Note: the PDK is modified. The flow below ran on IHP SG13G2 with a modified .lib file, in which the cells' delays, pin capacitances and power were randomly rescaled. The results are therefore not those of the original IHP SG13G2. The other PDK files (.lef, .gds, wire RC) are unchanged.

`src/rtl/lzc_pkg.sv`:
```
// Shared constants and FSM encoding for the leading-zero denormaliser.
package lzc_pkg;
  localparam int LZC_N  = 32;
  localparam int LZC_CW = $clog2(LZC_N) + 1;

  typedef enum logic [1:0] {
    IDLE  = 2'd0,
    SHIFT = 2'd1,
    DONE  = 2'd2
  } lzc_denorm_state_t;
endpackage

```
`src/rtl/lzc_denorm_if.sv`:
```
// Upstream word/count and downstream result channels, each with a valid/ready pair.
interface lzc_denorm_if import lzc_pkg::*; #(
  parameter int N = LZC_N
);
  localparam int CW = $clog2(N) + 1;

  logic          in_valid;
  logic          in_ready;
  logic [N-1:0]  in_data;
  logic [CW-1:0] in_count;
  logic          out_valid;
  logic          out_ready;
  logic [N-1:0]  out_data;
  logic          out_err;

  modport master (
    output in_valid, in_data, in_count, out_ready,
    input  in_ready, out_valid, out_data, out_err
  );

  modport slave (
    input  in_valid, in_data, in_count, out_ready,
    output in_ready, out_valid, out_data, out_err
  );
endinterface

```
`src/rtl/lzc_shift_stage.sv`:
```
// Conditional logical right shift by 2^K; combinational, no handshake.
module lzc_shift_stage #(
  parameter int N = 32,
  parameter int K = 0
) (
  input  logic         en,
  input  logic [N-1:0] din,
  output logic [N-1:0] dout
);
  generate
    if ((1 << K) >= N) begin : g_clear
      assign dout = en ? '0 : din;
    end else begin : g_shift
      assign dout = en ? (din >> (1 << K)) : din;
    end
  endgenerate
endmodule

```
`src/rtl/lzc_denorm.sv`:
```
// Restores norm >> count with one log-shift stage per clock; out_valid rises CW clocks after accept.
// Single word in flight; in_ready low until the result is taken. LZC_DENORM_CHECK_EN adds out_err.
module lzc_denorm import lzc_pkg::*; #(
  parameter int N = LZC_N
) (
  input logic         clk,
  input logic         rst_n,
  lzc_denorm_if.slave bus
);
  localparam int CW = $clog2(N) + 1;
  localparam int SW = $clog2(CW);

  lzc_denorm_state_t state, nxt;
  logic [N-1:0]  sreg;
  logic [N-1:0]  shifted;
  logic [CW-1:0] cnt;
  logic [CW-1:0] cnt_sat;
  logic [SW-1:0] stage;
  logic [N-1:0]  stg_out [CW];
  logic          accept;

  for (genvar k = 0; k < CW; k++) begin : g_stage
    lzc_shift_stage #(.N(N), .K(k)) u_stage (
      .en   (cnt[k]),
      .din  (sreg),
      .dout (stg_out[k])
    );
  end

  always_comb begin
    shifted = sreg;
    for (int k = 0; k < CW; k++) begin
      if (stage == SW'(k)) shifted = stg_out[k];
    end
  end

  assign cnt_sat = (bus.in_count > CW'(N)) ? CW'(N) : bus.in_count;
  assign accept  = bus.in_valid && (state == IDLE);

  always_comb begin
    nxt           = state;
    bus.in_ready  = 1'b0;
    bus.out_valid = 1'b0;
    case (state)
      IDLE: begin
        bus.in_ready = 1'b1;
        if (bus.in_valid) nxt = SHIFT;
      end
      SHIFT: begin
        if (stage == '0) nxt = DONE;
      end
      DONE: begin
        bus.out_valid = 1'b1;
        if (bus.out_ready) nxt = IDLE;
      end
      default: nxt = IDLE;
    endcase
  end

  always_ff @(posedge clk) begin
    if (!rst_n) begin
      state <= IDLE;
      sreg  <= '0;
      cnt   <= '0;
      stage <= '0;
    end else begin
      state <= nxt;
      case (state)
        IDLE: begin
          if (accept) begin
            sreg  <= bus.in_data;
            cnt   <= cnt_sat;
            stage <= SW'(CW - 1);
          end
        end
        SHIFT: begin
          sreg <= shifted;
          if (stage != '0) stage <= stage - SW'(1);
        end
        default: ;
      endcase
    end
  end

  // The shift register is the result; it only moves in IDLE-accept and SHIFT.
  assign bus.out_data = sreg;

`ifdef LZC_DENORM_CHECK_EN
  logic err_q;
  logic err_d;

  assign err_d = (bus.in_count > CW'(N))
              || ((bus.in_count < CW'(N)) && !bus.in_data[N-1])
              || ((bus.in_count == CW'(N)) && (|bus.in_data));

  always_ff @(posedge clk) begin
    if (!rst_n) begin
      err_q <= 1'b0;
    end else if (accept) begin
      err_q <= err_d;
    end
  end

  assign bus.out_err = err_q;
`else
  assign bus.out_err = 1'b0;
`endif
endmodule

```
`src/flat_wrapper.sv`:
```
// flat-port wrapper written by rule: the top's interface ports become plain ports
module lzc_denorm_flat import lzc_pkg::*;
#(
  parameter int N = LZC_N
)
  (clk, rst_n, bus_in_valid, bus_in_data, bus_in_count, bus_out_ready, bus_in_ready, bus_out_valid, bus_out_data, bus_out_err);
  lzc_denorm_if #(.N(N)) bus_i ();
  input logic clk;
  input logic rst_n;
  input wire logic [$bits(bus_i.in_valid)-1:0] bus_in_valid;
  input wire logic [$bits(bus_i.in_data)-1:0] bus_in_data;
  input wire logic [$bits(bus_i.in_count)-1:0] bus_in_count;
  input wire logic [$bits(bus_i.out_ready)-1:0] bus_out_ready;
  output wire logic [$bits(bus_i.in_ready)-1:0] bus_in_ready;
  output wire logic [$bits(bus_i.out_valid)-1:0] bus_out_valid;
  output wire logic [$bits(bus_i.out_data)-1:0] bus_out_data;
  output wire logic [$bits(bus_i.out_err)-1:0] bus_out_err;
  assign bus_i.in_valid = bus_in_valid;
  assign bus_i.in_data = bus_in_data;
  assign bus_i.in_count = bus_in_count;
  assign bus_i.out_ready = bus_out_ready;
  assign bus_in_ready = bus_i.in_ready;
  assign bus_out_valid = bus_i.out_valid;
  assign bus_out_data = bus_i.out_data;
  assign bus_out_err = bus_i.out_err;
  lzc_denorm #(.N(N)) u_core (.clk(clk), .rst_n(rst_n), .bus(bus_i));
endmodule
```
`config.mk`:
```
export PLATFORM = ihp-sg13g2
export DESIGN_NAME = lzc_denorm_flat
export DESIGN_NICKNAME = d
export VERILOG_FILES = /design/src/rtl/lzc_pkg.sv /design/src/rtl/lzc_denorm_if.sv /design/src/rtl/lzc_shift_stage.sv /design/src/rtl/lzc_denorm.sv /design/src/flat_wrapper.sv
export SDC_FILE = /design/constraint.sdc
export NUM_CORES = 1
export LEC_CHECK = 0
export BUFFER_PORTS_ARGS = -buffer_cell sg13g2_buf_4
export CAP_MARGIN = 0
export CORE_MARGIN = 30
export CORE_UTILIZATION = 35
export DETAILED_ROUTE_END_ITERATION = 10
export GPL_TIMING_DRIVEN = 0
export LIB_FILES = /design/modified/sg13g2_stdcell_typ_1p20V_25C.lib
export PLACE_DENSITY = 0.66
export SYNTH_ARGS = -nofsm -noshare
export SYNTH_HDL_FRONTEND = slang
export SYNTH_SLANG_ARGS = --single-unit
```
`constraint.sdc`:
```
create_clock -name clk -period 4 [get_ports clk]
set_clock_uncertainty 0.2 [all_clocks]
set_input_delay 0.6 -clock clk [delete_from_list [all_inputs] [get_ports clk]]
set_output_delay 0.6 -clock clk [all_outputs]
set_load 0.01 [all_outputs]
```
`ihp-sg13g2_excerpts/config.mk`:
```
# From ihp-sg13g2/config.mk (excerpt)
# A value set with ?= is a default, which the design's own settings replace.
export DONT_USE_CELLS += \
sg13g2_lgcp_1 \
sg13g2_sighold \
sg13g2_slgcp_1 \
sg13g2_dfrbp_2
export CORE_MARGIN ?= 17.5
export PLACE_DENSITY ?= 0.65
export MIN_ROUTING_LAYER    ?= Metal2
export MAX_ROUTING_LAYER    ?= Metal5
```
`ihp-sg13g2_excerpts/tech.lef`:
```
# From ihp-sg13g2/lef/sg13g2_tech.lef (excerpt)
LAYER Metal2
  TYPE ROUTING ;
  DIRECTION VERTICAL ;
  PITCH 0.48 ;
  WIDTH 0.20 ;
END Metal2
LAYER Metal3
  TYPE ROUTING ;
  DIRECTION HORIZONTAL ;
  PITCH 0.42 ;
  WIDTH 0.20 ;
END Metal3
LAYER Metal4
  TYPE ROUTING ;
  DIRECTION VERTICAL ;
  PITCH 0.48 ;
  WIDTH 0.20 ;
END Metal4
LAYER Metal5
  TYPE ROUTING ;
  DIRECTION HORIZONTAL ;
  PITCH 0.42 ;
  WIDTH 0.20 ;
END Metal5
# From ihp-sg13g2/lef/sg13g2_stdcell.lef (excerpt)
SITE CoreSite
  CLASS CORE ;
  SIZE 0.48 BY 3.78 ;
END CoreSite
```
`ihp-sg13g2_excerpts/setRC.tcl`:
```
# From ihp-sg13g2/setRC.tcl (excerpt)
# kohm/um and pF/um, for estimates until the routed wires are extracted.
set_layer_rc -layer Metal2 -resistance 2.53519E-03 -capacitance 1.69121E-04
set_layer_rc -layer Metal3 -resistance 1.54329E-03 -capacitance 1.82832E-04
set_layer_rc -layer Metal4 -resistance 6.31424E-04 -capacitance 1.66454E-04
set_layer_rc -layer Metal5 -resistance 6.84051E-04 -capacitance 8.57431E-05
set_wire_rc -signal -resistance 2.07259E-03 -capacitance 1.73072E-04
set_wire_rc -clock -resistance 2.48603E-03 -capacitance 1.44812E-04
```
`ihp-sg13g2_excerpts/modified/cells.lib`:
```
/* modified .lib (not the original values) */
/* An excerpt, not the whole library; the values are the modified ones that the flow read. Cells:
   for some kinds of gate, the type with the most total area after synthesis of the first run. It
   also covers part of the worst setup path after synthesis of the first run. Some of that path's
   arcs have their delay table, with only the index points near the path's slews and loads. Of an
   arc's conditions, only those that set its delay on the path are kept. Further tables are
   examples, with their first few index points only. Other cells, attributes and tables are omitted.
   */
/* /design/modified/sg13g2_stdcell_typ_1p20V_25C.lib (modified) */
library (sg13g2_stdcell_typ_1p20V_25C) {
  delay_model : table_lookup;
  capacitive_load_unit (1,pf);
  leakage_power_unit : "1pW";
  time_unit : "1ns";
  voltage_unit : "1V";
  nom_voltage : 1.2;
  power_lut_template (POWER_7x7ds1) {
    variable_1 : input_transition_time;
    variable_2 : total_output_net_capacitance;
  }
  lu_table_template (TIMING_DELAY_7x7ds1) {
    variable_1 : input_net_transition;
    variable_2 : total_output_net_capacitance;
  }
  power_lut_template (passive_POWER_7x1ds1) {
    variable_1 : input_transition_time;
  }
  cell (sg13g2_a21oi_1) {
    area : 9.072;
    cell_leakage_power : 68.6862;
    pin (Y) {
      direction : "output";
      function : "!((A1*A2)+B1)";
      max_capacitance : 0.3;
      internal_power () {
        related_pin : "B1";
        rise_power (POWER_7x7ds1) {
          index_1 ("0.0186, 0.0966");
          index_2 ("0.001, 0.0234");
          values ( \
            "0.00368198, 0.00441662", \
            "0.00358439, 0.00400802" \
          );
        }
      }
    }
    pin (A1) {
      direction : "input";
      capacitance : 0.00358656;
    }
    pin (A2) {
      direction : "input";
      capacitance : 0.00362889;
    }
    pin (B1) {
      direction : "input";
      capacitance : 0.00342517;
    }
  }
  cell (sg13g2_a221oi_1) {
    area : 14.5152;
    pin (Y) {
      direction : "output";
      function : "!((A1*A2)+(B1*B2)+C1)";
      max_capacitance : 0.3;
      timing () {
        related_pin : "C1";
        timing_sense : negative_unate;
        timing_type : combinational;
        when : "(!A1 * !A2 * B1 * !B2)";
        cell_rise (TIMING_DELAY_7x7ds1) {
          index_1 ("0.0186, 0.0966");
          index_2 ("0.001, 0.0234, 0.039");
          values ( \
            "0.0504934, 0.189145, 0.283609", \
            "0.0740637, 0.215949, 0.310827" \
          );
        }
      }
    }
    pin (A1) {
      direction : "input";
      capacitance : 0.00353019;
    }
    pin (A2) {
      direction : "input";
      capacitance : 0.00357294;
    }
    pin (B1) {
      direction : "input";
      capacitance : 0.00348019;
    }
    pin (B2) {
      direction : "input";
      capacitance : 0.0035945;
    }
    pin (C1) {
      direction : "input";
      capacitance : 0.00339852;
    }
  }
  cell (sg13g2_and2_1) {
    area : 9.072;
    cell_leakage_power : 121.097;
    pin (X) {
      direction : "output";
      function : "(A*B)";
      max_capacitance : 0.3;
      timing () {
        related_pin : "A";
        timing_sense : positive_unate;
        timing_type : combinational;
        cell_rise (TIMING_DELAY_7x7ds1) {
          index_1 ("0.0186, 0.0966");
          index_2 ("0.001, 0.0234, 0.039");
          values ( \
            "0.0590048, 0.120223, 0.159119", \
            "0.0876536, 0.149738, 0.188566" \
          );
        }
      }
    }
    pin (A) {
      direction : "input";
      capacitance : 0.00386469;
    }
    pin (B) {
      direction : "input";
      capacitance : 0.0038549;
    }
  }
  cell (sg13g2_buf_2) {
    area : 9.072;
    cell_leakage_power : 85.3261;
    pin (X) {
      direction : "output";
      function : "A";
      max_capacitance : 0.6;
    }
    pin (A) {
      direction : "input";
      capacitance : 0.00311692;
    }
  }
  cell (sg13g2_buf_4) {
    area : 14.5152;
    pin (X) {
      direction : "output";
      function : "A";
      max_capacitance : 1.2;
      timing () {
        related_pin : "A";
        timing_sense : positive_unate;
        timing_type : combinational;
        cell_fall (TIMING_DELAY_7x7ds1) {
          index_1 ("0.0186, 0.0966, 0.174");
          index_2 ("0.001, 0.0936, 0.156");
          values ( \
            "0.0380912, 0.0772541, 0.098856", \
            "0.0609055, 0.100684, 0.122381", \
            "0.0759602, 0.117011, 0.138689" \
          );
        }
      }
    }
    pin (A) {
      direction : "input";
      capacitance : 0.00440556;
    }
  }
  cell (sg13g2_dfrbpq_1) {
    area : 48.9888;
    cell_leakage_power : 362.466;
    pin (Q) {
      direction : "output";
      function : "IQ";
      max_capacitance : 0.3;
      timing () {
        related_pin : "CLK";
        timing_sense : non_unate;
        timing_type : rising_edge;
        cell_rise (TIMING_DELAY_7x7ds1) {
          index_1 ("0.0186, 0.0966, 0.174");
          index_2 ("0.001, 0.0234");
          values ( \
            "0.178196, 0.252574", \
            "0.221027, 0.29606", \
            "0.250289, 0.325185" \
          );
        }
      }
    }
    pin (CLK) {
      direction : "input";
      capacitance : 0.00351749;
      internal_power () {
        rise_power (passive_POWER_7x1ds1) {
          index_1 ("0.0186, 0.0966");
          values ( \
            "0.0178958, 0.01727" \
          );
        }
      }
    }
    pin (D) {
      direction : "input";
      capacitance : 0.00180292;
    }
    pin (RESET_B) {
      direction : "input";
      capacitance : 0.00646006;
    }
    ff (IQ,IQN) {
      clear : "RESET_B'";
      clocked_on : "CLK";
      next_state : "D";
    }
  }
  cell (sg13g2_inv_1) {
    area : 5.4432;
    cell_leakage_power : 50.4026;
    pin (Y) {
      direction : "output";
      function : "!(A)";
      max_capacitance : 0.3;
      timing () {
        related_pin : "A";
        timing_sense : negative_unate;
        timing_type : combinational;
        cell_rise (TIMING_DELAY_7x7ds1) {
          index_1 ("0.0186, 0.0966");
          index_2 ("0.001, 0.0234, 0.039");
          values ( \
            "0.0148066, 0.0611258, 0.0922586", \
            "0.02868, 0.0917129, 0.124086" \
          );
        }
      }
    }
    pin (A) {
      direction : "input";
      capacitance : 0.00332624;
    }
  }
  cell (sg13g2_mux2_1) {
    area : 18.144;
    cell_leakage_power : 105.926;
    pin (X) {
      direction : "output";
      function : "(!S*A0)+(S*A1)";
      max_capacitance : 0.3;
      timing () {
        related_pin : "A0";
        timing_sense : positive_unate;
        timing_type : combinational;
        cell_rise (TIMING_DELAY_7x7ds1) {
          index_1 ("0.0186, 0.0966");
          index_2 ("0.001, 0.0234, 0.039");
          values ( \
            "0.0863164, 0.163473, 0.211971", \
            "0.125117, 0.202637, 0.251241" \
          );
        }
      }
    }
    pin (A0) {
      direction : "input";
      capacitance : 0.00358691;
    }
    pin (A1) {
      direction : "input";
      capacitance : 0.00372115;
    }
    pin (S) {
      direction : "input";
      capacitance : 0.0065149;
    }
  }
  cell (sg13g2_nand2_1) {
    area : 7.2576;
    cell_leakage_power : 60.9342;
    pin (Y) {
      direction : "output";
      function : "!(A*B)";
      max_capacitance : 0.3;
      timing () {
        related_pin : "A";
        timing_sense : negative_unate;
        timing_type : combinational;
        cell_rise (TIMING_DELAY_7x7ds1) {
          index_1 ("0.0186, 0.0966");
          index_2 ("0.001, 0.0234, 0.039");
          values ( \
            "0.0220365, 0.0842545, 0.126193", \
            "0.0423944, 0.125628, 0.169062" \
          );
        }
      }
    }
    pin (A) {
      direction : "input";
      capacitance : 0.0032611;
    }
    pin (B) {
      direction : "input";
      capacitance : 0.00336528;
    }
  }
  cell (sg13g2_nor2_1) {
    area : 7.2576;
    cell_leakage_power : 62.1926;
    pin (Y) {
      direction : "output";
      function : "!(A+B)";
      max_capacitance : 0.3;
    }
    pin (A) {
      direction : "input";
      capacitance : 0.00304068;
    }
    pin (B) {
      direction : "input";
      capacitance : 0.00291906;
    }
  }
  cell (sg13g2_nor3_2) {
    area : 16.3296;
    pin (Y) {
      direction : "output";
      function : "!(A+B+C)";
      max_capacitance : 0.6;
      timing () {
        related_pin : "C";
        timing_sense : negative_unate;
        timing_type : combinational;
        cell_fall (TIMING_DELAY_7x7ds1) {
          index_1 ("0.0186, 0.0966, 0.174, 0.3294");
          index_2 ("0.001, 0.0468, 0.078");
          values ( \
            "0.0177518, 0.0607814, 0.0887857", \
            "0.0351463, 0.0983834, 0.128694", \
            "0.0440564, 0.12652, 0.162094", \
            "0.0548525, 0.168597, 0.214074" \
          );
        }
      }
    }
    pin (A) {
      direction : "input";
      capacitance : 0.00575969;
    }
    pin (B) {
      direction : "input";
      capacitance : 0.0057518;
    }
    pin (C) {
      direction : "input";
      capacitance : 0.00557185;
    }
  }
  cell (sg13g2_o21ai_1) {
    area : 9.072;
    cell_leakage_power : 53.1888;
    pin (Y) {
      direction : "output";
      function : "!((A1+A2)*B1)";
      max_capacitance : 0.3;
      timing () {
        related_pin : "A2";
        timing_sense : negative_unate;
        timing_type : combinational;
        cell_fall (TIMING_DELAY_7x7ds1) {
          index_1 ("0.0186, 0.0966");
          index_2 ("0.001, 0.0234");
          values ( \
            "0.0247731, 0.084214", \
            "0.0394163, 0.106307" \
          );
        }
      }
      internal_power () {
        related_pin : "B1";
        rise_power (POWER_7x7ds1) {
          index_1 ("0.0186, 0.0966");
          index_2 ("0.001, 0.0234, 0.039");
          values ( \
            "0.00200232, 0.00260952, 0.00260051", \
            "0.00182099, 0.00233046, 0.00237654" \
          );
        }
      }
    }
    pin (A1) {
      direction : "input";
      capacitance : 0.00384357;
    }
    pin (A2) {
      direction : "input";
      capacitance : 0.00380828;
    }
    pin (B1) {
      direction : "input";
      capacitance : 0.00365898;
    }
  }
  cell (sg13g2_or2_1) {
    area : 9.072;
    cell_leakage_power : 51.7028;
    pin (X) {
      direction : "output";
      function : "(A+B)";
      max_capacitance : 0.3;
    }
    pin (A) {
      direction : "input";
      capacitance : 0.00261688;
    }
    pin (B) {
      direction : "input";
      capacitance : 0.00243495;
    }
  }
  cell (sg13g2_or4_1) {
    area : 14.5152;
    pin (X) {
      direction : "output";
      function : "(A+B+C+D)";
      max_capacitance : 0.3;
      timing () {
        related_pin : "D";
        timing_sense : positive_unate;
        timing_type : combinational;
        cell_fall (TIMING_DELAY_7x7ds1) {
          index_1 ("0.0186, 0.0966");
          index_2 ("0.001, 0.0234");
          values ( \
            "0.153382, 0.247909", \
            "0.181568, 0.276481" \
          );
        }
      }
    }
    pin (A) {
      direction : "input";
      capacitance : 0.00274312;
    }
    pin (B) {
      direction : "input";
      capacitance : 0.00264698;
    }
    pin (C) {
      direction : "input";
      capacitance : 0.00261225;
    }
    pin (D) {
      direction : "input";
      capacitance : 0.00252523;
    }
  }
  cell (sg13g2_tiehi) {
    area : 7.2576;
    cell_leakage_power : 51.0982;
    pin (L_HI) {
      direction : "output";
      function : "1";
    }
  }
}
```
(results with the modified .lib)
; ---- Cells and area after synthesis of the first run, for the excerpt's cell types
[synth_cell_usage]
columns = cell, n, total_area_um2
row1 = dfrbpq_1, 43, 2106.5
row2 = a21oi_1, 69, 626.0
row3 = o21ai_1, 58, 526.2
row4 = a221oi_1, 32, 464.5
row5 = nand2_1, 48, 348.4
row6 = nor2_1, 26, 188.7
row7 = buf_2, 19, 172.4
row8 = mux2_1, 8, 145.2
row9 = inv_1, 23, 125.2
row10 = nor3_2, 6, 98.0
row11 = buf_4, 6, 87.1
row12 = and2_1, 8, 72.6
row13 = or2_1, 2, 18.1
row14 = or4_1, 1, 14.5
row15 = tiehi, 1, 7.3
row16 = types not in the excerpt (14), 101, 1042.2
row17 = all cells, 451, 6042.7

; ---- Worst setup path after synthesis of the first run, arc by arc
; Ideal clock, no wire load.
[synth_launch]
path_kind = input to register
port_arrival_ns = 0.6000
[synth_path_arcs]
columns = cell, arc, edges, input_slew_ns, fanout, output_load_pF, arc_delay_ns
row1 = o21ai_1, A2 -> Y, rise -> fall, 0.0000, 3, 0.0088, 0.0413
row2 = or4_1, D -> X, fall -> fall, 0.0502, 1, 0.0042, 0.1784
row3 = buf_4, A -> X, fall -> fall, 0.0501, 5, 0.0330, 0.0609
row4 = buf_16, A -> X, fall -> fall, 0.0247, 10, 0.0328, 0.0437
row5 = a221oi_1, C1 -> Y, fall -> rise, 0.0136, 1, 0.0057, 0.0783
row6 = nor3_2, C -> Y, rise -> fall, 0.1174, 1, 0.0018, 0.0388
[synth_path_end]
t_arrival_ns = 1.0414
t_required_ns = 3.6614
slack_ns = 2.6200

(results with the modified .lib)
==> impl_metrics.py, run 1 <==
metrics = {
    "drt": {
        "drc_errors": 0,
        "via_per_inst": 6.55,
        "drtIter0Drc": 413,
        "avgRoutedWirePerCell_um": 31.6,
        "firstDrtPassIters": 5,
        "via_count": 4059,
        "wl_metal3_mm": 8.63,
        "drt-total-wl_mm": 19.6,
        "route.layer.metal2.wl_mm": 9.06,
        "ant_nets": 0,
        "metal4WireLength_mm": 1.87,
    },
    "power_and_ir_drop": {
        "netSwitchingFraction": 0.236,
        "power_density_mw_per_mm2": 234,
        "p_total_uw": 1840,
        "p_seq_frac": 0.606,
        "comb_power_share": 0.268,
        "power_switching_uw": 433,
        "cellLeakagePower_uw": 0.497,
        "internal_power_uw": 1410,
        "peakVddDrop_v": 0.00241,
        "clock_power_share": 0.126,
    },
    "global_routing": {
        "use_metal3": 0.113,
        "grt_pass1_vias": 4028,
        "antenna_found_initial": 0,
        "grt_pass1_wl_mm": 29.4,
        "grt_max_degree": 9,
        "grt_busiest_layer": "Metal2",
        "use_metal4": 0.00655,
        "grt_usage": 0.0724,
        "grt_use_metal2": 0.178,
        "gr-total-overflow": 0,
    },
    "logic_synthesis": {
        "synth_warnings": 1,
        "yosys-top-cells-count": "a21oi_1, o21ai_1, nand2_1, dfrbpq_1, a221oi_1",
        "synth_area_leaders": "dfrbpq_1, a21oi_1, o21ai_1",
        "syn_inst": 451,
        "synth_top_area_frac": 0.349,
        "synth_cell_types": 29,
        "ys.flop_type": "dfrbpq_1",
        "synth_top_area_cell": "dfrbpq_1",
        "synth_area_per_cell_um2": 13.4,
        "synth.most_common_cell": "a21oi_1",
        "synth_area_mm2": 0.00604,
        "ys_ff_latch": 43,
        "yosysSeqAreaShare": 0.349,
    },
    "job": {
        "drv_cap": 0,
    },
    "timing": {
        "drv_slew": 0,
        "drv_fanout": 0,
        "setup_viol": 0,
        "max_freq_ghz": 0.581,
        "relSlewSlack": 0.908,
        "tightest_slew_ns": 0.231,
        "tns_ns": 0,
        "hold_violations": 0,
        "min_period_ns": 1.72,
        "rsz0062_at_grt": "false",
        "finalCritPeriodShare": 0.430,
    },
    "clock_tree": {
        "clockRootBuffer": "buf_4",
        "clock_latency_ns": 0.14,
        "cts.clk_slew.worst_paths_ns": 0.03,
        "htreeDepth": 3,
        "numClockSinks": 43,
        "cts_setup_buffers": 0,
        "cts_resized": 0,
        "cts.path.max_buffers": 2,
        "cts_made_buffers": 9,
        "hold_buffers": 0,
        "cts_tree": "built",
    },
    "min_path": {
        "min_path_type": "reg -> reg",
        "worstHoldStart": "u_core.cnt[4]$_SDFFE_PN0P_",
    },
    "critical_path": {
        "cpPeakStageDelay_ns": 0.22,
        "cp_cell_sequence": "buf_4 -> buf_1 -> nor2_1 -> buf_4 -> buf_1 -> nand3b_1 -> a21oi_1 -> nor4_1 -> buf_4 -> buf_1 -> buf_2 -> buf_1 -> o21ai_1 -> a21oi_1",
        "reg2reg_from": "u_core.stage[0]$_SDFFE_PN0P_",
        "crit_slowest_cell": "dfrbpq_1",
        "cp.required_ns": 3.80,
        "cp-startpoint": "u_core.stage[0]$_SDFFE_PN0P_",
        "cp_common_cell": "buf_1",
        "critPathMaxFanout": 8,
        "start_kind": "flip-flop",
        "cp.arrival_ns": 1.52,
        "end_kind": "flip-flop",
        "critPathKind": "reg -> reg",
    },
    "placement": {
        "io_buffers": 74,
        "place.detailed.hpwl_mm": 16.2,
        "place_congestion": 0.543,
        "postPlaceCellArea_mm2": 0.00771,
    },
    "layout": {
        "num-nets-final": 659,
        "n_fill_cell": 1046,
        "drive_gt1_frac": 0.190,
        "finalCoreUtilization": 0.467,
        "areaGrowthSynthToFinish_pct": 30.1,
        "stdcell_area_mm2": 0.00786,
        "diodes": 0,
    },
    "status": {
        "status": "complete, no violations",
    },
    "die": {
        "io_pins": 77,
        "nWellTaps": 0,
        "die_w_um": 191,
        "core-area_mm2": 0.0168,
        "die_h_um": 191,
        "start_util": 0.359,
        "fp-row-count": 34,
        "dieArea_mm2": 0.0366,
    },
}
==> power by group through the flow <==
stage               registers [uW]  clock network, uW  logic (uW)
floorplan                     1110                  0         285
global placement              1120                  0         455
detailed placement            1120                  0         487
CTS                           1120                235         488
global route                  1120                252         531
finish                        1120                231         493
==> final timing paths <==
check,endpoint,slack (ns),cells after the start
setup / recovery,u_core.bus.out_data[8]$_SDFFE_PN0P_,2.28,14
setup reg to reg,u_core.bus.out_data[8]$_SDFFE_PN0P_,2.28,14
hold / removal,u_core.cnt[4]$_SDFFE_PN0P_,0.13,2
hold reg to reg,u_core.cnt[4]$_SDFFE_PN0P_,0.13,2
==> kinds of logic after synthesis <==
family	Yosys count	share of synthesized area
muxes	8	0.0240
other	2	0.00240
AOI/OAI and AO/OA	190	0.324
DFF	43	0.349
buffers and inverters	70	0.103
and+or+nand+nor	138	0.198
==> flip-flops by register name, indices dropped and copies added (netlist names) <==
register,cells
u_core.bus.out_data,32
u_core.cnt,6
u_core.state,2
u_core.stage,3
==> critical path, delay by kind of cell (launching register included) <==
family	cells	cell delay, ns
buf+inv	8	0.70
simple gates	3	0.29
flops	1	0.22
compound gates	3	0.17
==> through the flow <==
step	hold WS, ns	setup slack (ns)	instances
floorplan	0.0951	2.62	493
global placement	0.111	2.50	567
detailed placement	0.119	2.33	606
CTS	0.130	2.30	620
global route	0.147	2.15	620
finish	0.126	2.28	620
==> cell type report <==
class                      instances  area [um2]  area share
buffer                            47         495      0.0630
clock buffer                       9         131      0.0166
clock inverter                     5        27.2     0.00346
inverter                          23         125      0.0159
multi-input combinational        336        3300       0.420
sequential                        43        2110       0.268
tie                               44         319      0.0406
timing repair buffer             113        1360       0.173
==> layer usage <==
layer | share of wire | vias to the layer above
Metal1 | - | 1963
Metal2 | 0.46 | 1796
Metal3 | 0.44 | 294
Metal4 | 0.095 | 6
Metal5 | 0.0021 | -
==> cell usage in the layout, fill, tap and decap left out <==
master | netlist | layout
a22oi_1 | 28 | 28
o21ai_1 | 58 | 58
buf_4 | 6 | 89
nand2b_1 | 13 | 13
nor2_1 | 26 | 26
or2_1 | 2 | 2
nand3b_1 | 2 | 2
and2_1 | 8 | 8
nor2_2 | 1 | 1
and3_1 | 4 | 4
inv_1 | 23 | 28
tiehi | 1 | 43
tielo | 1 | 1
nor3_1 | 12 | 12
nor3_2 | 6 | 6
nor4_1 | 2 | 2
nor2b_1 | 2 | 2
nand3_1 | 10 | 10
a221oi_1 | 32 | 32
mux2_1 | 8 | 8
buf_1 | 20 | 59
buf_2 | 19 | 19
buf_16 | 2 | 2
a21oi_1 | 69 | 69
or4_1 | 1 | 1
dfrbpq_1 | 43 | 43
nand2_1 | 48 | 48
a21o_1 | 3 | 3
nor2b_2 | 1 | 1
No activity file was read; power rests on OpenSTA's default activity.
==> run 2: changes to the inputs <==
clock period = 1.7 ns   (was 4 ns; I/O delays follow)
(results with the modified .lib)
==> run 2 against run 1 <==
  * Count of clock-buffer cells in the layout did not move
  * Fmax increased by 6.0%
  * Non-clock buffer count is the same
  * Via count is 0.25% higher
  * Worst setup slack lost 2.2 ns
  * Critical path depth decreased by 2
  * Cell count is the same
  * Worst hold slack lost 0.066 ns
  * Die area is the same
  * Global-route usage unchanged
  * Combinational power rose by 140%
  * Largest power group unchanged
==> impl_metrics.py, run 2 (synthesized netlist as in run 1, its figures left out) <==
metrics = {
    "status": {
        "status": "complete, no violations",
    },
    "drt": {
        "routed.top_layer": "Metal5",
        "route.layer.metal2.wl_mm": 9.09,
        "avgRoutedWirePerCell_um": 31.6,
        "via_count": 4069,
        "drtIter0Drc": 443,
        "firstDrtPassIters": 4,
        "metal4WireLength_mm": 1.87,
        "drc_errors": 0,
        "via_per_inst": 6.56,
        "wl_metal3_mm": 8.60,
        "ant_nets": 0,
        "drt-total-wl_mm": 19.6,
    },
    "layout": {
        "largest_reg_flops": 32,
        "layout_commonest_cell": "buf_4",
        "areaGrowthSynthToFinish_pct": 30.4,
        "finalNonFillerCells": 620,
        "diodes": 0,
        "stdcell_area_mm2": 0.00788,
        "final_cell_mix": "buf_4, a21oi_1, o21ai_1",
        "drive_gt1_frac": 0.197,
        "num-nets-final": 659,
    },
    "die": {
        "dieArea_mm2": 0.0366,
        "core-area_mm2": 0.0168,
        "start_util": 0.359,
        "io_pins": 77,
        "die_h_um": 191,
        "die_w_um": 191,
        "fp-row-count": 34,
        "nWellTaps": 0,
    },
    "clock_tree": {
        "hold_buffers": 0,
        "htreeDepth": 3,
        "cts_tree": "built",
        "numClockSinks": 43,
        "cts_made_buffers": 9,
        "clock_latency_ns": 0.15,
        "cts.path.max_buffers": 2,
        "cts.clk_slew.worst_paths_ns": 0.03,
        "clockRootBuffer": "buf_4",
    },
    "timing": {
        "whs_ns": 0.0602,
        "max_freq_ghz": 0.616,
        "drv_fanout": 0,
        "drv_slew": 0,
        "hold_violations": 0,
        "finalCritPeriodShare": 0.955,
        "tightest_slew_ns": 0.238,
        "min_period_ns": 1.62,
        "relSlewSlack": 0.905,
        "setup_viol": 0,
    },
    "global_routing": {
        "grt_max_degree": 9,
        "grt_usage": 0.0724,
        "grt_pass1_vias": 4028,
        "grt_pass1_wl_mm": 29.4,
        "antenna_found_initial": 0,
        "gr-total-overflow": 0,
    },
    "placement": {
        "io_buffers": 74,
        "place.detailed.hpwl_mm": 16.2,
        "place_congestion": 0.543,
        "postPlaceCellArea_mm2": 0.00771,
        "placedCellCount": 606,
    },
    "power_and_ir_drop": {
        "p_total_uw": 4340,
        "peakVddDrop_v": 0.00570,
        "cellLeakagePower_uw": 0.496,
        "power_density_mw_per_mm2": 550,
    },
    "critical_path": {
        "crit_family": "buffers and inverters",
        "cpPeakStageDelay_ns": 0.22,
        "critPathKind": "reg -> reg",
        "critPathMaxFanout": 8,
        "cp.required_ns": 1.50,
        "cp.arrival_ns": 1.42,
        "start_kind": "flip-flop",
        "cp_cell_sequence": "buf_4 -> buf_1 -> buf_2 -> buf_1 -> buf_2 -> buf_1 -> buf_1 -> buf_1 -> a21oi_1 -> a22oi_1 -> a221oi_1 -> nor3_2",
        "cp_common_cell": "buf_1",
        "crit_buf_inv": 8,
        "end_kind": "flip-flop",
        "crit_slowest_cell": "dfrbpq_1",
    },
    "job": {
        "drv_cap": 0,
    },
    "min_path": {
        "min_path_type": "in -> reg",
    },
}
run 2: changes by cell type in the layout (fill, tap and decap cells not counted):
| cell | previous run | this run |
|---|---|---|
| nor4_1 | 2 | 1 |
| buf_1 | 59 | 56 |
| nor4_2 | 0 | 1 |
| buf_2 | 19 | 22 |
run 2: tightest hold or removal path, cell delays in order:
cell     delay (ns)
buf_4          0.03
nand3_1        0.03
a21oi_1        0.04
run 2: final cells by class:
class                           instances  area, um2
Fill cell                            1044       8960
Multi-Input combinational cell        336       3310
Inverter                               23        125
Buffer                                 47        495
Clock inverter                          5       27.2
Sequential cell                        43       2110
Tie cell                               44        319
Timing Repair Buffer                  113       1360
Clock buffer                            9        131
run 2: where the power goes:
group	switching (uW)	internal, uW
Clock	289	256
Combinational	592	573
Sequential	142	2480
run 2: per-layer routing:
layer   global-route usage  up-vias
Metal3               0.113      294
Metal5                   0        -
Metal1                   -     1961
Metal2               0.178     1804
Metal4             0.00655       10
run 2: through the flow:
stage               worst slack, ns   util  setup TNS (ns)
detailed placement           0.0345  0.458               0
finish                       0.0770  0.468               0
floorplan                     0.416      -               0
global route             -0.0000406  0.468      -0.0000406
global placement              0.342  0.441               0
CTS                         0.00285  0.467               0
run 2: path summary, 6_finish.rpt:
path | start | endpoint | slack, ns | cells after the start
worst max-delay path | u_core.stage[0]$_SDFFE_PN0P_ | u_core.bus.out_data[21]$_SDFFE_PN0P_ | 0.08 | 12
worst min-delay path | bus_in_data[31] | u_core.bus.out_data[31]$_SDFFE_PN0P_ | 0.06 | 3
worst max register to register | u_core.stage[0]$_SDFFE_PN0P_ | u_core.bus.out_data[21]$_SDFFE_PN0P_ | 0.08 | 12
worst min register to register | u_core.cnt[4]$_SDFFE_PN0P_ | u_core.cnt[4]$_SDFFE_PN0P_ | 0.12 | 2
run 2: what timing repair did:
item,CTS,global route
setup buffers,0,0
gates resized for setup,0,4
setup endpoints to repair,0,26
